**src/rtl/xor_cipher_sequencer.sv**
```systemverilog
// Control FSM sequencing key load, message load, XOR encrypt and ciphertext serialization.
// Optional watchdog in ENCRYPT/SERIALIZE is built when XCS_WATCHDOG_EN is defined.
module xor_cipher_sequencer #(
  parameter int unsigned KEY_SIZE       = 8,
  parameter int unsigned MSG_SIZE       = 64,
  parameter int unsigned TIMEOUT_CYCLES = 255
) (
  input  logic                        clk,
  input  logic                        rst,
  input  logic                        ena,
  input  logic                        iKey_flag,
  input  logic                        iMsg_flag,
  input  logic                        iXor_done,
  input  logic                        iSer_done,
  output logic                        oKey_shift,
  output logic                        oMsg_shift,
  output logic                        oXor_start,
  output logic                        oSer_start,
  output logic                        oBusy,
  output logic                        oDone,
  output logic                        oError,
  output logic [2:0]                  oState,
  output logic [$clog2(KEY_SIZE):0]   oKey_count,
  output logic [$clog2(MSG_SIZE):0]   oMsg_count
);

  localparam int unsigned KCW = $clog2(KEY_SIZE) + 1;
  localparam int unsigned MCW = $clog2(MSG_SIZE) + 1;

  if (TIMEOUT_CYCLES == 0) begin : g_bad_cfg
    $error("TIMEOUT_CYCLES must be >= 1");
  end

  typedef enum logic [2:0] {
    S_IDLE      = 3'd0,
    S_LOAD_KEY  = 3'd1,
    S_WAIT_MSG  = 3'd2,
    S_LOAD_MSG  = 3'd3,
    S_ENCRYPT   = 3'd4,
    S_SERIALIZE = 3'd5,
    S_ERROR     = 3'd7
  } state_e;

  state_e           state_q, state_d;
  logic [KCW-1:0]   key_cnt_q, key_cnt_d;
  logic [MCW-1:0]   msg_cnt_q, msg_cnt_d;
  logic             xor_start_q, xor_start_d;
  logic             ser_start_q, ser_start_d;
  logic             busy_q, busy_d;
  logic             done_q, done_d;
  logic             error_q, error_d;

  logic key_only, msg_only, any_flag;
  logic key_last, msg_last, key_room, msg_room;
  logic xor_done_ok, ser_done_ok, timeout;

  assign key_only = iKey_flag & ~iMsg_flag;
  assign msg_only = iMsg_flag & ~iKey_flag;
  assign any_flag = iKey_flag | iMsg_flag;
  assign key_last = (key_cnt_q == KCW'(KEY_SIZE - 1));
  assign msg_last = (msg_cnt_q == MCW'(MSG_SIZE - 1));
  assign key_room = (key_cnt_q < KCW'(KEY_SIZE));
  assign msg_room = (msg_cnt_q < MCW'(MSG_SIZE));

  // The start register doubles as the first-cycle marker, so done is ignored while it is high.
  assign xor_done_ok = iXor_done & ~xor_start_q;
  assign ser_done_ok = iSer_done & ~ser_start_q;

`ifdef XCS_WATCHDOG_EN
  localparam int unsigned WDW = $clog2(TIMEOUT_CYCLES + 1);

  logic [WDW-1:0] wd_q, wd_d;

  // Cycle counter restarts on every state change and counts enabled cycles in the wait states.
  always_comb begin
    wd_d = wd_q;
    if (state_d != state_q) begin
      wd_d = '0;
    end else if (state_q == S_ENCRYPT || state_q == S_SERIALIZE) begin
      wd_d = wd_q + WDW'(1);
    end
  end

  always_ff @(posedge clk) begin
    if (rst) begin
      wd_q <= '0;
    end else if (ena) begin
      wd_q <= wd_d;
    end
  end

  assign timeout = (wd_q == WDW'(TIMEOUT_CYCLES - 1));
`else
  assign timeout = 1'b0;
`endif

  // State register.
  always_ff @(posedge clk) begin
    if (rst) begin
      state_q <= S_IDLE;
    end else if (ena) begin
      state_q <= state_d;
    end
  end

  // Next-state logic; a disabled cycle holds the current state.
  always_comb begin
    state_d = state_q;
    if (ena) begin
      case (state_q)
        S_IDLE: begin
          if (iMsg_flag) begin
            state_d = S_ERROR;
          end else if (iKey_flag) begin
            state_d = key_last ? S_WAIT_MSG : S_LOAD_KEY;
          end
        end
        S_LOAD_KEY: begin
          if (!key_only) begin
            state_d = S_ERROR;
          end else if (key_last) begin
            state_d = S_WAIT_MSG;
          end
        end
        S_WAIT_MSG: begin
          if (iKey_flag) begin
            state_d = S_ERROR;
          end else if (iMsg_flag) begin
            state_d = msg_last ? S_ENCRYPT : S_LOAD_MSG;
          end
        end
        S_LOAD_MSG: begin
          if (!msg_only) begin
            state_d = S_ERROR;
          end else if (msg_last) begin
            state_d = S_ENCRYPT;
          end
        end
        S_ENCRYPT: begin
          if (any_flag) begin
            state_d = S_ERROR;
          end else if (xor_done_ok) begin
            state_d = S_SERIALIZE;
          end else if (timeout) begin
            state_d = S_ERROR;
          end
        end
        S_SERIALIZE: begin
          if (any_flag) begin
            state_d = S_ERROR;
          end else if (ser_done_ok) begin
            state_d = S_IDLE;
          end else if (timeout) begin
            state_d = S_ERROR;
          end
        end
        S_ERROR: begin
          if (!any_flag) begin
            state_d = S_IDLE;
          end
        end
        default: state_d = S_IDLE;
      endcase
    end
  end

  // Output logic: combinational shifts plus next values of registered outputs and counters.
  always_comb begin
    oKey_shift  = 1'b0;
    oMsg_shift  = 1'b0;
    xor_start_d = 1'b0;
    ser_start_d = 1'b0;
    busy_d      = 1'b0;
    done_d      = 1'b0;
    error_d     = 1'b0;
    key_cnt_d   = key_cnt_q;
    msg_cnt_d   = msg_cnt_q;

    oKey_shift = ena & key_only & key_room &
                 ((state_q == S_IDLE) | (state_q == S_LOAD_KEY));
    oMsg_shift = ena & msg_only & msg_room &
                 ((state_q == S_WAIT_MSG) | (state_q == S_LOAD_MSG));

    xor_start_d = (state_d == S_ENCRYPT)   && (state_q != S_ENCRYPT);
    ser_start_d = (state_d == S_SERIALIZE) && (state_q != S_SERIALIZE);
    busy_d      = (state_d != S_IDLE) && (state_d != S_ERROR);
    done_d      = (state_q == S_SERIALIZE) && (state_d == S_IDLE);
    error_d     = (state_d == S_ERROR);

    // Any return to IDLE (completion or error recovery) starts a fresh transfer.
    if ((state_d == S_IDLE) && (state_q != S_IDLE)) begin
      key_cnt_d = '0;
      msg_cnt_d = '0;
    end else begin
      if (oKey_shift) key_cnt_d = key_cnt_q + KCW'(1);
      if (oMsg_shift) msg_cnt_d = msg_cnt_q + MCW'(1);
    end
  end

  // Counters and registered outputs.
  always_ff @(posedge clk) begin
    if (rst) begin
      key_cnt_q   <= '0;
      msg_cnt_q   <= '0;
      xor_start_q <= 1'b0;
      ser_start_q <= 1'b0;
      busy_q      <= 1'b0;
      done_q      <= 1'b0;
      error_q     <= 1'b0;
    end else if (ena) begin
      key_cnt_q   <= key_cnt_d;
      msg_cnt_q   <= msg_cnt_d;
      xor_start_q <= xor_start_d;
      ser_start_q <= ser_start_d;
      busy_q      <= busy_d;
      done_q      <= done_d;
      error_q     <= error_d;
    end
  end

  assign oXor_start = xor_start_q;
  assign oSer_start = ser_start_q;
  assign oBusy      = busy_q;
  assign oDone      = done_q;
  assign oError     = error_q;
  assign oState     = state_q;
  assign oKey_count = key_cnt_q;
  assign oMsg_count = msg_cnt_q;

endmodule

```
**config.mk**
```make
export PLATFORM = asap7
export DESIGN_NAME = xor_cipher_sequencer
export DESIGN_NICKNAME = d
export VERILOG_FILES = /design/src/rtl/xor_cipher_sequencer.sv
export SDC_FILE = /design/constraint.sdc
export NUM_CORES = 1
export LEC_CHECK = 0
export BUFFER_PORTS_ARGS = -buffer_cell BUFx3_ASAP7_75t_R
export CAP_MARGIN = 20
export CORE_ASPECT_RATIO = 2
export CORE_UTILIZATION = 51
export CORNER = TC
export CTS_BUF_LIST = BUFx2_ASAP7_75t_R
export DETAILED_ROUTE_END_ITERATION = 8
export PLACE_DENSITY = 0.76
export SLEW_MARGIN = 20
export SYNTH_ARGS = -nofsm -noshare
export SYNTH_HDL_FRONTEND = slang
export SYNTH_SLANG_ARGS = --single-unit
```
**constraint.sdc**
```tcl
# times in ps, capacitances in fF
create_clock -name clk -period 1039 [get_ports clk]
set_clock_uncertainty 5 [all_clocks]
set_input_delay 207.8 -clock clk [delete_from_list [all_inputs] [get_ports clk]]
set_output_delay 207.8 -clock clk [all_outputs]
set_load 5 [all_outputs]
```
**asap7_excerpts/config.mk**
```make
# From asap7/config.mk (excerpt)
# A value set with ?= is a default, which the design's own settings replace.
export DONT_USE_CELLS          = *x1p*_ASAP7* *xp*_ASAP7*
export DONT_USE_CELLS          += SDF* ICG*
export MIN_ROUTING_LAYER       ?= M2
export MIN_CLK_ROUTING_LAYER   ?= M4
export MAX_ROUTING_LAYER       ?= M7
```
**asap7_excerpts/tech.lef**
```lef
# From asap7/lef/asap7_tech_1x_201209.lef (excerpt)
LAYER M1
  TYPE ROUTING ;
  DIRECTION VERTICAL ;
  PITCH 0.036 ;
  WIDTH 0.018 ;
END M1
LAYER M2
  TYPE ROUTING ;
  DIRECTION HORIZONTAL ;
  WIDTH 0.018 ;
  PITCH 0.045 0.036 ;
END M2
LAYER M3
  TYPE ROUTING ;
  DIRECTION VERTICAL ;
  PITCH 0.036 ;
  WIDTH 0.018 ;
END M3
LAYER M4
  TYPE ROUTING ;
  DIRECTION HORIZONTAL ;
  PITCH 0.048 ;
  WIDTH 0.024 ;
END M4
LAYER M5
  TYPE ROUTING ;
  DIRECTION VERTICAL ;
  PITCH 0.048 ;
  WIDTH 0.024 ;
END M5
LAYER M6
  TYPE ROUTING ;
  DIRECTION HORIZONTAL ;
  PITCH 0.064 ;
  WIDTH 0.032 ;
END M6
LAYER M7
  TYPE ROUTING ;
  DIRECTION VERTICAL ;
  PITCH 0.064 ;
  WIDTH 0.032 ;
  TYPE ROUTING ;
  DIRECTION VERTICAL ;
END M7
# From asap7/lef/asap7sc7p5t_28_R_1x_220121a.lef (excerpt)
SITE asap7sc7p5t
  CLASS CORE ;
  SIZE 0.054 BY 0.270 ;
END asap7sc7p5t
```
**asap7_excerpts/setRC.tcl**
```tcl
# From asap7/setRC.tcl (excerpt)
# Resistance in kohm and capacitance in fF, per um of wire. Final timing uses extracted values instead.
set_layer_rc -layer M2 -resistance 4.62311E-02 -capacitance 1.84542E-01
set_layer_rc -layer M3 -resistance 3.63251E-02 -capacitance 1.53955E-01
set_layer_rc -layer M4 -resistance 2.03083E-02 -capacitance 1.89434E-01
set_layer_rc -layer M5 -resistance 1.93005E-02 -capacitance 1.71593E-01
set_layer_rc -layer M6 -resistance 1.18619E-02 -capacitance 1.76146E-01
set_layer_rc -layer M7 -resistance 1.25311E-02 -capacitance 1.47030E-01
set_wire_rc -signal -resistance 3.23151E-02 -capacitance 1.73323E-01
set_wire_rc -clock -resistance 5.13971E-02 -capacitance 1.44549E-01
```
**asap7_excerpts/cells.lib**
```liberty
/* Parts of the Liberty data used for synthesis and timing (excerpt, values as in the source). It
   holds, for a selection of cell families, the type with the most instances after synthesis (run
   1). It also covers part of the worst setup path after layout (run 1). Some of that path's arcs
   have their delay table, with only the index points near the path's slews and loads. The other
   tables are samples, cut to their first index points. All files have the units and conditions of
   the first. Other cells, attributes and tables are omitted. */
/* asap7/lib/NLDM/asap7sc7p5t_INVBUF_RVT_TT_nldm_220122.lib.gz */
library (asap7sc7p5t_INVBUF_RVT_TT_nldm_211120) {
  delay_model : table_lookup;
  capacitive_load_unit (1,ff);
  leakage_power_unit : "1pW";
  time_unit : "1ps";
  voltage_unit : "1V";
  nom_temperature : 25;
  nom_voltage : 0.7;
  operating_conditions (PVT_0P7V_25C) {
    process : 1;
    temperature : 25;
    voltage : 0.7;
  }
  lu_table_template (delay_template_7x7_x1) {
    variable_1 : input_net_transition;
    variable_2 : total_output_net_capacitance;
  }
  power_lut_template (power_template_7x7_x1) {
    variable_1 : input_transition_time;
    variable_2 : total_output_net_capacitance;
  }
  cell (BUFx3_ASAP7_75t_R) {
    area : 0.08748;
    pin (Y) {
      direction : output;
      function : "A";
      timing () {
        related_pin : "A";
        timing_sense : positive_unate;
        timing_type : combinational;
        cell_rise (delay_template_7x7_x1) {
          index_1 ("10, 20, 40");
          index_2 ("2.88, 5.76");
          values ( \
            "19.5031, 23.7218", \
            "22.7706, 26.961", \
            "28.069, 32.3295" \
          );
        }
        cell_fall (delay_template_7x7_x1) {
          index_1 ("5, 10, 20");
          index_2 ("2.88, 5.76");
          values ( \
            "18.8667, 22.6254", \
            "20.5664, 24.3236", \
            "24.2364, 27.9728" \
          );
        }
      }
    }
    pin (A) {
      direction : input;
      capacitance : 0.62959;
    }
  }
  cell (INVx1_ASAP7_75t_R) {
    area : 0.04374;
    leakage_power () {
      value : 51.1588;
    }
    pin (Y) {
      direction : output;
      function : "!A";
      timing () {
        related_pin : "A";
        timing_sense : negative_unate;
        timing_type : combinational;
        cell_rise (delay_template_7x7_x1) {
          index_1 ("10, 20");
          index_2 ("2.88, 5.76");
          values ( \
            "17.3129, 28.738", \
            "21.1646, 32.4575" \
          );
        }
      }
      internal_power () {
        related_pin : "A";
        rise_power (power_template_7x7_x1) {
          index_1 ("5, 10");
          index_2 ("0.72, 1.44, 2.88");
          values ( \
            "0.121576, 0.124757, 0.126906", \
            "0.116237, 0.119238, 0.120157" \
          );
        }
      }
    }
    pin (A) {
      direction : input;
      capacitance : 0.619928;
    }
  }
}
/* asap7/lib/NLDM/asap7sc7p5t_SEQ_RVT_TT_nldm_220123.lib */
library (asap7sc7p5t_SEQ_RVT_TT_nldm_220123) {
  power_lut_template (passive_power_template_7x1) {
    variable_1 : input_transition_time;
  }
  cell (DFFHQNx1_ASAP7_75t_R) {
    area : 0.2916;
    leakage_power () {
      value : 229.737;
    }
    pin (QN) {
      direction : output;
      function : "IQN";
    }
    pin (CLK) {
      direction : input;
      capacitance : 0.474736;
      internal_power () {
        when : "(!D * !QN)";
        fall_power (passive_power_template_7x1) {
          index_1 ("5, 10, 20");
          values ( \
            "0.573837, 0.570405, 0.564506" \
          );
        }
      }
    }
    pin (D) {
      direction : input;
      capacitance : 0.558822;
    }
    ff (IQN,IQNN) {
      clocked_on : "CLK";
      next_state : "!D";
    }
  }
}
/* asap7/lib/NLDM/asap7sc7p5t_SIMPLE_RVT_TT_nldm_211120.lib.gz */
library (asap7sc7p5t_SIMPLE_RVT_TT_nldm_211120) {
  lu_table_template (delay_template_7x7_x1) {
    variable_1 : input_net_transition;
    variable_2 : total_output_net_capacitance;
  }
  cell (AND3x1_ASAP7_75t_R) {
    area : 0.08748;
    leakage_power () {
      value : 100.76;
    }
    pin (Y) {
      direction : output;
      function : "(A * B * C)";
    }
    pin (A) {
      direction : input;
      capacitance : 0.589755;
    }
    pin (B) {
      direction : input;
      capacitance : 0.553015;
    }
    pin (C) {
      direction : input;
      capacitance : 0.55229;
    }
  }
  cell (AND5x1_ASAP7_75t_R) {
    area : 0.11664;
    pin (Y) {
      direction : output;
      function : "(A * B * C * D * E)";
      timing () {
        related_pin : "D";
        timing_sense : positive_unate;
        timing_type : combinational;
        cell_rise (delay_template_7x7_x1) {
          index_1 ("10, 20, 40");
          index_2 ("5.76, 11.52");
          values ( \
            "61.2407, 84.7712", \
            "63.0427, 86.5839", \
            "66.12, 89.6583" \
          );
        }
      }
    }
    pin (A) {
      direction : input;
      capacitance : 0.515454;
    }
    pin (B) {
      direction : input;
      capacitance : 0.467662;
    }
    pin (C) {
      direction : input;
      capacitance : 0.466734;
    }
    pin (D) {
      direction : input;
      capacitance : 0.468173;
    }
    pin (E) {
      direction : input;
      capacitance : 0.505024;
    }
  }
  cell (NAND2x1_ASAP7_75t_R) {
    area : 0.08748;
    leakage_power () {
      value : 91.2355;
    }
    pin (Y) {
      direction : output;
      function : "(!A) + (!B)";
    }
    pin (A) {
      direction : input;
      capacitance : 0.990183;
    }
    pin (B) {
      direction : input;
      capacitance : 0.990331;
    }
  }
}
```
Word-level counts from Yosys, hierarchy flattened
Cells that the tools add are included.

storage, ports and cells
  logic and storage cells = 77
  flip-flop bits (word level) = 19
  output and inout bits = 21

cells by class
  $lt $le $gt $ge = 2
  reductions and logical operators = 13
  equal/unequal tests = 14
  $add $sub $neg = 2
  bitwise operators = 17
  muxes and demuxes = 21

operators with widths
  cell                 number
  $mux 3               15
  $pmux 3 s7           1
  $eq 3x3->1 const B   6
  $mux 7               2
  $and 1x1->1          10
  $ne 3x3->1 const B   3
  $mux 4               2
  $add 7x1->7 const B  1
  $eq 7x6->1 const B   1
  $lt 7x7->1 const B   1
  $eq 3x2->1 const B   2
  $logic_not 3->1      2
  $reduce_bool 3->1    2
  $logic_and 1x1->1    5
  $add 4x1->4 const B  1
  $eq 4x3->1 const B   1
  $lt 4x4->1 const B   1
  $not 1->1            4
  $reduce_and 2->1     2
  $reduce_bool 2->1    2
  $eq 3x1->1 const B   1
  $or 1x1->1           3
  $mux 2               1

Logic depth before layout (Yosys ltp)
Gate-level depths: netlist (run 1).

  depth in word-level cells = 10
  gate-level depth with buffers = 9
  gate-level depth less buffers = 7

Least setup slack after synthesis (run 1)
Ideal clock, no wire load.

  kind = input to output
  from = input iMsg_flag
  to = output oKey_shift
  arrival time = 318.4 ps
  buffers on the path = 1
  stages = 3
  setup slack = 507.8 ps
  required time = 826.2 ps
  cells stage by stage = BUFx2 > INVx1 > AND5x1

between the ends
  longest elaborated chain between the ends = 5

RTL lines
  element                   line  source
  start, declared           12    input logic iMsg_flag,
  $not 1->1                 57    assign key_only = iKey_flag & ~iMsg_flag;
  $and 1x1->1               57
  $and 1x1->1 (3 in a row)  179   oKey_shift = ena & key_only & key_room &
  end, declared             15    output logic oKey_shift,

No other way between the ends.

Worst setup path in the final report (run 1)
  from = input iKey_flag
  to = output oMsg_shift

between the ends
  longest elaborated chain between the ends = 5

RTL lines
  element                   line  source
  start, declared           11    input logic iKey_flag,
  $not 1->1                 58    assign msg_only = iMsg_flag & ~iKey_flag;
  $and 1x1->1               58
  $and 1x1->1 (3 in a row)  181   oMsg_shift = ena & msg_only & msg_room &
  end, declared             16    output logic oMsg_shift,

No other way between the ends.

Cells and area after synthesis (run 1), for the excerpt's cell types
cells by type
  cell type         number  total area (um2)
  INVx1             24      1.050
  DFFHQNx1          19      5.540
  NAND2x1           9       0.787
  AND3x1            8       0.700
  AND5x1            2       0.233
  BUFx3             2       0.175
  other types (22)  78      8.369
  total             142     16.854

Cell delays on the worst setup path of the routed design (run 1)
Extracted parasitics: loads include the wires, and delays are computed at the effective capacitance, not at the whole load.

start of the path
  kind = input to output
  input arrival = 207.8 ps

arc by arc
  cell type  arc   edges       input wire delay (ps)  input slew (ps)  fanout  output load (fF)  arc delay (ps)  output arrival (ps)
  BUFx3      A->Y  fall->fall  0.0                    0.2              7       4.72              19.4            227.3
  INVx1      A->Y  fall->rise  0.4                    16.1             6       4.04              24.1            251.8
  AND5x1     D->Y  rise->rise  0.2                    39.7             3       2.67              53.3            305.4
  BUFx3      A->Y  rise->rise  0.4                    34.0             1       5.18              29.6            335.4

end of the path
  arrival time = 335.8 ps
  required time = 826.2 ps
  setup slack = 490.4 ps

==> summary.md, run 1 <==
| Metric | Value |
|---|---|
| Die Span Y | `10.1 microns` |
| Setup ws final | `about 490 ps` |
| Final wirelength | `roughly 330 microns` |
| Cell with the most instances on the worst path | `BUFx3_ASAP7_75t_R` |
| Gp weighted congestion | `0.542` |
| Syn Area/Cell | `0.119 sq um` |
| DR WL/cell | `1.44 microns` |
| Final setup violation count | `0` |
| Main combinational cell family by area after synthesis | `simple AND/OR/NAND/NOR gates` |
| Area fraction in and, or, nand and nor cells after synthesis | `34.7%` |
| Number of buffers created by CTS | `3` |
| FILL cells | `about 190` |
| N_diodes | `0` |
| Layout cell share with drive strength beyond 1 | `between 40% and 50%` |
| Result of the run | `completed` |
| Post-placement setup slack | `492 ps` |
| Vias after detailed routing | `between 1,000 and 1,500` |
| Cell count after synthesis | `between 100 and 150` |
| Vias in the first global route | `1,253` |
| Number of failing hold endpoints at the final stage | `0` |
| Aggregate global-route resource usage | `roughly 6.8%` |
| CP endpoint kind | `output port` |
| Largest cells by area after synthesis | `DFFHQNx1_ASAP7_75t_R, INVx1_ASAP7_75t_R, NAND2x1_ASAP7_75t_R` |
| Post-synthesis instance area | `16.9 sq um` |
| Startpoint type of the worst setup path | `primary input` |
| Largest net degree at the start of global routing | `12` |
| Library cell occupying the most area in the post-synthesis netlist | `DFFHQNx1_ASAP7_75t_R` |
| Maximum vdd ir drop | `between 0.0007 and 0.0008 V` |
| R2R setup slack | `between 600 and 700 ps` |
| Adder and majority cell fraction of the synthesized area | `0%` |
| Clock-pin slew reported for the worst setup and hold paths after clock tree synthesis | `about 32 ps` |
| Share of total power in the clock network | `a little over a fifth` |
| Total core area | `between 30 and 40 sq um` |
| Worst hold path class | `flop to flop` |
| Clock network latency to the later pin of the worst-skew pair | `~45 ps` |
| Number of sinks driven by the clock tree | `19` |
| Number of core rows | `29` |
| Die X | `approximately 6.1 microns` |
| Synthesized-area fraction occupied by xor and xnor cells | `~3.8%` |
| CTS max path bufs | `2` |
| Number of distinct library cells after synthesis | `28` |
| Top-level I/O count | `28` |
| Number of gates given a new drive strength after cts | `0` |
| Flop pwr share | `around half` |
| Required arrival time at the worst endpoint | `826 ps` |
| Slowest stage cell, crit path | `AND5x1_ASAP7_75t_R` |
| Leakage dissipation | `between 15 and 20 nW` |
| Drt via density | `5.72` |
| Critical-path maximum fanout | `7` |
| Area growth, synth to finish | `22.6%` |
| Area fraction in compound gates after synthesis | `about a fifth` |
| TritonRoute pass-1 iters | `2` |
| Int Pwr | `around 0.033 mW` |
| First-pass GRT wire length | `between 500 and 600 microns` |
| Die outline area | `a little over 60 sq um` |
| Post-route fraction of the period consumed by the critical path | `about 53%` |
| IO buf count | `27` |
| Combinational cell fraction of total power | `between 20% and 30%` |
| Number of DRC violations after detailed-routing iteration 0 | `54` |
| Final net count | `roughly 180` |
| Worst-path cell chain | `BUFx3 > INVx1 > AND5x1 > BUFx3` |
| Number of synthesis warnings | `1` |
| Unrepaired setup endpoints after global routing | `no` |
| Remaining number of nets flagged by the antenna check after routing | `0` |
| Pwr/cell area | `2360 nW/um^2` |
| Final number of max-transition violations | `0` |
| Count of hold-fix buffers inserted at cts | `0` |
| Peak clock frequency supported by timing | `roughly 1.8 GHz` |
| Arr. time, crit path | `roughly 340 ps` |
| H-Tree Level Count | `1` |
| Top-area cell type share of the netlist area | `32.9%` |
| Root Buffer Master | `BUFx2_ASAP7_75t_R` |
| CTS tree | `done` |
| Count of buffers added by post-CTS timing repair for setup | `0` |
| Max-cap violations | `0` |
| Switching part of the total power | `approximately 32%` |
| Power dissipated by switching net loads | `~0.016 mW` |
| Worst slew margin | `70.6%` |
| Count of state elements after synthesis | `19` |
| Type of the worst setup path | `primary input to output port` |
| Detailed-route DRC error count | `0` |
| Proportion of synthesized chip area in sequential cells | `between 30% and 40%` |
| Synthesized net count | `149` |
| Period minus WS final | `between 500 and 600 ps` |
| Initial cell density of the core | `53.9%` |
| Post-route setup TNS | `0 ps` |
| Delay of the slowest cell on the worst path | `53 ps` |
| Post-detailed-placement half-perimeter wirelength | `about 270 microns` |
| Slew at the pin with the worst max-slew slack | `approximately 94 ps` |
| Remaining global-route overflow | `0` |
-- path summary, 6_finish.rpt --
path                              startpoint                         end  cells after the start
setup / recovery                   iKey_flag                  oMsg_shift                      4
hold reg to reg      oSer_start$_SDFFE_PP0P_     oSer_start$_SDFFE_PP0P_                      2
hold / removal       oSer_start$_SDFFE_PP0P_     oSer_start$_SDFFE_PP0P_                      2
setup reg to reg  oMsg_count[2]$_SDFFE_PP0P_  oKey_count[2]$_SDFFE_PP0P_                      7
-- power by group through the flow --
| stage | sequential [mW] | clock [mW] | combinational [mW] |
|---|---|---|---|
| after CTS | 0.0243 | 0.0104 | 0.0141 |
| after global placement | 0.0252 | 0 | 0.0140 |
| after detailed placement | 0.0252 | 0 | 0.0141 |
| final | 0.0243 | 0.0104 | 0.0141 |
| after global routing | 0.0244 | 0.0109 | 0.0147 |
| after floorplan | 0.0242 | 0 | 0.0126 |
-- synthesized netlist by cell type --
library cell and instances:
OA211x2_ASAP7_75t_R 4, OAI21x1_ASAP7_75t_R 2, AND2x4_ASAP7_75t_R 4, AOI211x1_ASAP7_75t_R 2, AND2x2_ASAP7_75t_R 5, BUFx3_ASAP7_75t_R 2
AO221x1_ASAP7_75t_R 1, AND5x1_ASAP7_75t_R 2, AO32x1_ASAP7_75t_R 2, NOR2x1_ASAP7_75t_R 8, AND3x2_ASAP7_75t_R 4, OR2x2_ASAP7_75t_R 8
BUFx6f_ASAP7_75t_R 1, XNOR2x2_ASAP7_75t_R 4, AOI21x1_ASAP7_75t_R 5, INVx2_ASAP7_75t_R 1, INVx1_ASAP7_75t_R 24, AND3x1_ASAP7_75t_R 8
OA21x2_ASAP7_75t_R 6, BUFx2_ASAP7_75t_R 3, DFFHQNx1_ASAP7_75t_R 19, AND4x1_ASAP7_75t_R 1, OR3x1_ASAP7_75t_R 4, AO21x1_ASAP7_75t_R 3
OA22x2_ASAP7_75t_R 2, OR4x1_ASAP7_75t_R 6, NAND2x1_ASAP7_75t_R 9, OR5x1_ASAP7_75t_R 2
-- critical path, delay by kind of cell --
family        cells  cell delay (ps)
buf+inv           3               73
simple gates      1               53
-- cell usage in the layout (no fill, tap or decap) --
cell	count
BUFx3_ASAP7_75t_R	27
INVx1_ASAP7_75t_R	24
DFFHQNx1_ASAP7_75t_R	19
NAND2x1_ASAP7_75t_R	9
AND3x1_ASAP7_75t_R	8
NOR2x1_ASAP7_75t_R	8
OR2x2_ASAP7_75t_R	8
OR4x1_ASAP7_75t_R	6
OA21x2_ASAP7_75t_R	6
AND2x2_ASAP7_75t_R	5
AOI21x1_ASAP7_75t_R	5
OA211x2_ASAP7_75t_R	4
OR3x1_ASAP7_75t_R	4
AND3x2_ASAP7_75t_R	4
XNOR2x2_ASAP7_75t_R	4
AND2x4_ASAP7_75t_R	4
BUFx2_ASAP7_75t_R	4
AO21x1_ASAP7_75t_R	3
AND5x1_ASAP7_75t_R	2
AOI211x1_ASAP7_75t_R	2
OR5x1_ASAP7_75t_R	2
OA22x2_ASAP7_75t_R	2
AO32x1_ASAP7_75t_R	2
OAI21x1_ASAP7_75t_R	2
INVx2_ASAP7_75t_R	1
AND4x1_ASAP7_75t_R	1
AO221x1_ASAP7_75t_R	1
-- metrics by stage --
stage	hold slack, ps	total power [mW]	instance area (sq um)	instances	utilization (%)
3_3_place_gp	61.9	0.0392	20.4	221	65.1
6_report	62.2	0.0488	20.7	225	66.0
5_1_grt	64.8	0.0500	20.7	225	66.0
2_1_floorplan	60.7	0.0368	16.9	142	-
4_1_cts	62.3	0.0488	20.7	225	66.0
3_5_place_dp	62.9	0.0393	20.4	221	65.1
-- flip-flops by register name (all words and copies together) (netlist names) --
register    cells
oBusy           1
oDone           1
oError          1
oKey_count      4
oMsg_count      7
oSer_start      1
oState          3
oXor_start      1
-- cells by family after synthesis --
family / count (synthesis)
flops: 19
buf+inv: 31
simple gates: 61
xor+xnor: 4
compound gates: 27
-- per-layer routing --
layer | routed length, microns | share of wire (%) | track usage, % | vias to the layer above
M7 | 0 | 0 | 0 | -
M6 | 0 | 0 | 0 | 0
M5 | 16 | 4.9 | 2.63 | 0
M4 | 19 | 5.8 | 2.08 | 19
M3 | 190 | 58 | 16.6 | 58
M2 | 98 | 30 | 11.3 | 682
M1 | - | - | - | 527
-- cell type report --
type	instances	area, sq um	share of cell area [%]
Clock buffer	4	0.292	1.41
Inverter	25	1.11	5.36
Multi-Input combinational cell	92	9.67	46.8
Sequential cell	19	5.54	26.8
Tap cell	58	1.69	8.19
Timing Repair Buffer	27	2.36	11.4
No activity file was read; power rests on OpenSTA's default activity.
==> run 2, diff against run 1 <==
--- a/config.mk
+++ b/config.mk
@@ -12,7 +12,7 @@
 export CORNER = TC
 export CTS_BUF_LIST = BUFx2_ASAP7_75t_R
 export DETAILED_ROUTE_END_ITERATION = 8
-export PLACE_DENSITY = 0.76
+export PLACE_DENSITY = 0.79
 export SLEW_MARGIN = 20
 export SYNTH_ARGS = -nofsm -noshare
 export SYNTH_HDL_FRONTEND = slang
==> constraint.sdc (replaced) <==
# times in ps, capacitances in fF
create_clock -name clk -period 450 [get_ports clk]
set_clock_uncertainty 5 [all_clocks]
set_input_delay 90 -clock clk [delete_from_list [all_inputs] [get_ports clk]]
set_output_delay 90 -clock clk [all_outputs]
set_load 5 [all_outputs]
==> summary.md, run 2 (synthesis results as in run 1) <==
| Metric | Value |
|---|---|
| Final number of max-transition violations | `0` |
| H-Tree Level Count | `1` |
| Power dissipated by switching net loads | `0.0363 mW` |
| Final setup violation count | `0` |
| Vias after detailed routing | `between 1,000 and 1,500` |
| Die X | `6.06 microns` |
| Type of the worst setup path | `flop to flop` |
| Number of buffers created by CTS | `3` |
| Maximum vdd ir drop | `about 0.0016 V` |
| Max-cap violations | `0` |
| Flip-flop count of the largest register, all copies and words added | `7` |
| Worst slew margin | `between 70% and 80%` |
| Clock-pin slew reported for the worst setup and hold paths after clock tree synthesis | `33 ps` |
| Gp weighted congestion | `roughly 0.54` |
| Count of hold-fix buffers inserted at cts | `0` |
| Clock network latency to the later pin of the worst-skew pair | `between 40 and 50 ps` |
| Share of total power in the clock network | `a little over a fifth` |
| FILL cells | `between 200 and 250` |
| Detailed-route DRC error count | `0` |
| Commonest cells after routing, fill and taps aside | `BUFx3_ASAP7_75t_R, INVx1_ASAP7_75t_R, DFFHQNx1_ASAP7_75t_R` |
| Total core area | `about 31 sq um` |
| Leakage dissipation | `about 19 nW` |
| Result of the run | `completed` |
| Startpoint type of the worst setup path | `flop` |
| Die Span Y | `between 10 and 15 microns` |
| Initial cell density of the core | `53.9%` |
| Int Pwr | `~0.077 mW` |
| Remaining number of nets flagged by the antenna check after routing | `0` |
| Unrepaired setup endpoints after global routing | `no` |
| Area taken by multi-input logic gates | `9.67 sq um` |
| DR WL/cell | `approximately 1.5 microns` |
| Post-route fraction of the period consumed by the critical path | `about 86%` |
| Number of failing hold endpoints at the final stage | `0` |
| Arr. time, crit path | `426 ps` |
| CTS tree | `done` |
| Most common library cell in the layout ignoring fill and taps | `BUFx3_ASAP7_75t_R` |
| Vias in the first global route | `between 1,000 and 1,500` |
| Flop pwr share | `about 50%` |
| Post-detailed-placement half-perimeter wirelength | `about 280 microns` |
| Number of DRC violations after detailed-routing iteration 0 | `37` |
| Largest net degree at the start of global routing | `12` |
| Final hold slack | `between 40 and 50 ps` |
| Worst hold path class | `primary input to flop` |
| Remaining global-route overflow | `0` |
| Combined flip-flop and latch cell area | `between 5 and 6 sq um` |
| CP endpoint kind | `flop` |
| CTS max path bufs | `2` |
| Aggregate global-route resource usage | `around 7.2%` |
| Count of buffers added by post-CTS timing repair for setup | `0` |
| TritonRoute pass-1 iters | `2` |
| Critical-path maximum fanout | `11` |
| Required arrival time at the worst endpoint | `approximately 490 ps` |
| Final net count | `about 180` |
| N_diodes | `0` |
| Top-level I/O count | `28` |
| Post-route setup TNS | `0 ps` |
| Number of sinks driven by the clock tree | `19` |
| Drt via density | `5.83` |
| Peak clock frequency supported by timing | `about 2.6 GHz` |
| Period minus WS final | `about 390 ps` |
| Number of core rows | `29` |
| IO buf count | `27` |
| Slew at the pin with the worst max-slew slack | `roughly 96 ps` |
| First-pass GRT wire length | `about 560 microns` |
| Number of gates given a new drive strength after cts | `0` |
| Layout cell share with drive strength beyond 1 | `41.3%` |
| Pwr/cell area | `5470 nW/um^2` |
| Final wirelength | `about 340 microns` |
| Area growth, synth to finish | `22.6%` |
| Die outline area | `~60 sq um` |
| Root Buffer Master | `BUFx2_ASAP7_75t_R` |
| Combinational cell fraction of total power | `29.3%` |
| Switching part of the total power | `roughly a third` |
-- run 2: cell counts in the layout (fill, tap and decap cells not counted) --
Identical to the previous run, type by type.
-- run 2: critical path: stages (launching register included) --
cell and delay, ps:
DFFHQNx1_ASAP7_75t_R 96, INVx1_ASAP7_75t_R 37, OR3x1_ASAP7_75t_R 35, OA211x2_ASAP7_75t_R 36, OR5x1_ASAP7_75t_R 60, AO221x1_ASAP7_75t_R 40
OA21x2_ASAP7_75t_R 43, AND2x4_ASAP7_75t_R 29
-- run 2: routing by layer --
layer,share of wire [%],track usage [%],vias up,routed length (microns)
M7,0,0,-,0
M6,0,0,0,0
M5,4.4,2.84,0,15
M4,6.7,2.29,20,23
M3,59,17.6,72,200
M2,30,11.6,693,101
M1,-,-,527,-
-- run 2: final cells by class --
| type | instances | area share [%] |
|---|---|---|
| multi-input cells | 92 | 46.8 |
| flip-flops and latches | 19 | 26.8 |
| repair buffers | 27 | 11.4 |
| well taps | 58 | 8.19 |
| inverters | 25 | 5.36 |
| clock buffers | 4 | 1.41 |
-- run 2: path summary, 6_finish.rpt --
check	start	end	slack [ps]	depth (start not counted)
worst min register to register	oDone$_SDFFE_PP0P_	oDone$_SDFFE_PP0P_	62	2
worst max register to register	oState[0]$_SDFFE_PP0P_	oKey_count[2]$_SDFFE_PP0P_	62	7
worst min-delay path	rst	oSer_start$_SDFFE_PP0P_	47	2
worst max-delay path	oState[0]$_SDFFE_PP0P_	oKey_count[2]$_SDFFE_PP0P_	62	7
-- run 2: through the flow --
step | power (mW) | setup slack [ps] | cells | utilization [%] | area (sq um)
after CTS | 0.113 | 68.3 | 225 | 66.0 | 20.7
after global placement | 0.0907 | 64.4 | 221 | 65.1 | 20.4
after global routing | 0.116 | 55.6 | 225 | 66.0 | 20.7
final | 0.113 | 62.5 | 225 | 66.0 | 20.7
after detailed placement | 0.0910 | 61.0 | 221 | 65.1 | 20.4
after floorplan | 0.0849 | 68.8 | 142 | - | 16.9
-- run 2: power by group through the flow --
stage	clock network, mW	logic, mW	registers (mW)
2_1_floorplan	0	0.0291	0.0558
3_3_place_gp	0	0.0324	0.0583
3_5_place_dp	0	0.0327	0.0583
4_1_cts	0.0240	0.0329	0.0561
5_1_grt	0.0251	0.0342	0.0563
6_report	0.0238	0.0330	0.0561
==> run 3, diff against run 2 <==
--- a/config.mk
+++ b/config.mk
@@ -7,7 +7,7 @@
 export LEC_CHECK = 0
 export BUFFER_PORTS_ARGS = -buffer_cell BUFx3_ASAP7_75t_R
 export CAP_MARGIN = 20
-export CORE_ASPECT_RATIO = 2
+export CORE_ASPECT_RATIO = 1.5
 export CORE_UTILIZATION = 51
 export CORNER = TC
 export CTS_BUF_LIST = BUFx2_ASAP7_75t_R
==> summary.md, run 3 (synthesis results as in run 1) <==
| Metric | Value |
|---|---|
| Post-route fraction of the period consumed by the critical path | `roughly 84%` |
| DR WL/cell | `1.47 microns` |
| Flip-flop count of the largest register, all copies and words added | `7` |
| Number of sinks driven by the clock tree | `19` |
| Count of buffers added by post-CTS timing repair for setup | `0` |
| Cell area reported after detailed placement | `roughly 20 sq um` |
| Count of hold-fix buffers inserted at cts | `0` |
| CP endpoint kind | `flop` |
| Post-detailed-placement half-perimeter wirelength | `264 microns` |
| Die Span Y | `~9.0 microns` |
| Remaining global-route overflow | `0` |
| Setup ws final | `roughly 70 ps` |
| Fin cells | `approximately 220` |
| Aggregate global-route resource usage | `under 10%` |
| Number of failing hold endpoints at the final stage | `0` |
| Power dissipated by switching net loads | `0.0362 mW` |
| Number of gates given a new drive strength after cts | `0` |
| Commonest cells after routing, fill and taps aside | `BUFx3_ASAP7_75t_R, INVx1_ASAP7_75t_R, DFFHQNx1_ASAP7_75t_R` |
| Total placed cells including tap cells | `roughly 210` |
| Share of total power in the clock network | `a little over a fifth` |
| Post-layout utilization of the core | `between 60% and 70%` |
| Required arrival time at the worst endpoint | `490 ps` |
| Pwr/cell area | `about 5500 nW/um^2` |
| Critical-path maximum fanout | `11` |
| Final wirelength | `~320 microns` |
| Gp weighted congestion | `approximately 0.53` |
| Number of DRC violations after detailed-routing iteration 0 | `59` |
| Post-route setup TNS | `0 ps` |
| Post-placement setup slack | `around 60 ps` |
| Arr. time, crit path | `around 420 ps` |
| Final instance area | `a little over 20 sq um` |
| Drt via density | `slightly below 6` |
| Worst hold path class | `primary input to flop` |
| Vias in the first global route | `approximately 1,300` |
| Peak clock frequency supported by timing | `between 2 and 3 GHz` |
| CTS max path bufs | `2` |
| Final Power | `around 0.11 mW` |
| Flop pwr share | `between 40% and 50%` |
| Result of the run | `completed` |
| Period minus WS final | `approximately 380 ps` |
| Leakage dissipation | `slightly below 20 nW` |
| H-Tree Level Count | `1` |
| Final net count | `175` |
| IO buf count | `27` |
| Final number of max-transition violations | `0` |
| Int Pwr | `between 0.07 and 0.08 mW` |
| Switching part of the total power | `about a third` |
| Remaining number of nets flagged by the antenna check after routing | `0` |
| Maximum vdd ir drop | `0.00177 V` |
| Slew at the pin with the worst max-slew slack | `94.4 ps` |
| N_diodes | `0` |
| Combinational cell fraction of total power | `a little under 30%` |
| Root Buffer Master | `BUFx2_ASAP7_75t_R` |
| Startpoint type of the worst setup path | `flop` |
| Clock network latency to the later pin of the worst-skew pair | `45 ps` |
| Number of core rows | `25` |
| Type of the worst setup path | `flop to flop` |
| Detailed-route DRC error count | `0` |
| Largest net degree at the start of global routing | `12` |
| Vias after detailed routing | `around 1,300` |
| CTS tree | `done` |
| Unrepaired setup endpoints after global routing | `no` |
| Number of buffers created by CTS | `3` |
| Die outline area | `between 60 and 70 sq um` |
| Most common library cell in the layout ignoring fill and taps | `BUFx3_ASAP7_75t_R` |
| Total core area | `about 31 sq um` |
| Final hold slack | `between 40 and 50 ps` |
| Top-level I/O count | `28` |
| Die X | `approximately 6.7 microns` |
| Initial cell density of the core | `a little over half` |
| Area growth, synth to finish | `21.2%` |
| TritonRoute pass-1 iters | `4` |
| Clock-pin slew reported for the worst setup and hold paths after clock tree synthesis | `approximately 32 ps` |
| Worst slew margin | `70.5%` |
| Final setup violation count | `0` |
| Layout cell share with drive strength beyond 1 | `41.3%` |
| First-pass GRT wire length | `between 500 and 600 microns` |
| Max-cap violations | `0` |
## run 3: final cells by class
| class | instances | area [sq um] |
|---|---|---|
| flip-flops and latches | 19 | 5.54 |
| multi-input cells | 92 | 9.67 |
| fillers | 162 | 10.9 |
| clock buffers | 4 | 0.292 |
| well taps | 50 | 1.46 |
| inverters | 25 | 1.11 |
| repair buffers | 27 | 2.36 |
## run 3: worst paths after layout
check / from / endpoint / slack, ps / depth (start not counted)
max: oState[0]$_SDFFE_PP0P_ / oMsg_count[5]$_SDFFE_PP0P_ / 71 / 7
min: rst / oSer_start$_SDFFE_PP0P_ / 48 / 2
max reg2reg: oState[0]$_SDFFE_PP0P_ / oMsg_count[5]$_SDFFE_PP0P_ / 71 / 7
min reg2reg: oDone$_SDFFE_PP0P_ / oDone$_SDFFE_PP0P_ / 62 / 2
## run 3: metal layers
metal | routed length [microns] | global-route usage (%) | vias to the layer above
M7 | 0 | 0 | -
M6 | 0 | 0 | 0
M5 | 13 | 2.99 | 0
M4 | 24 | 2.45 | 26
M3 | 173 | 15.3 | 58
M2 | 108 | 12.5 | 657
M1 | - | - | 527
## run 3: power groups by stage
stage | Combinational [mW] | Sequential, mW | Clock, mW
finish | 0.0327 | 0.0560 | 0.0241
global route | 0.0338 | 0.0562 | 0.0255
CTS | 0.0326 | 0.0560 | 0.0242
detailed placement | 0.0325 | 0.0582 | 0
global placement | 0.0323 | 0.0582 | 0
floorplan | 0.0291 | 0.0558 | 0
## run 3: critical path: stages (launching register included)
cell,delay (ps)
DFFHQNx1_ASAP7_75t_R,92
OR3x1_ASAP7_75t_R,42
OA211x2_ASAP7_75t_R,42
AND2x2_ASAP7_75t_R,23
OR5x1_ASAP7_75t_R,59
AO221x1_ASAP7_75t_R,40
OA21x2_ASAP7_75t_R,43
AND2x4_ASAP7_75t_R,29
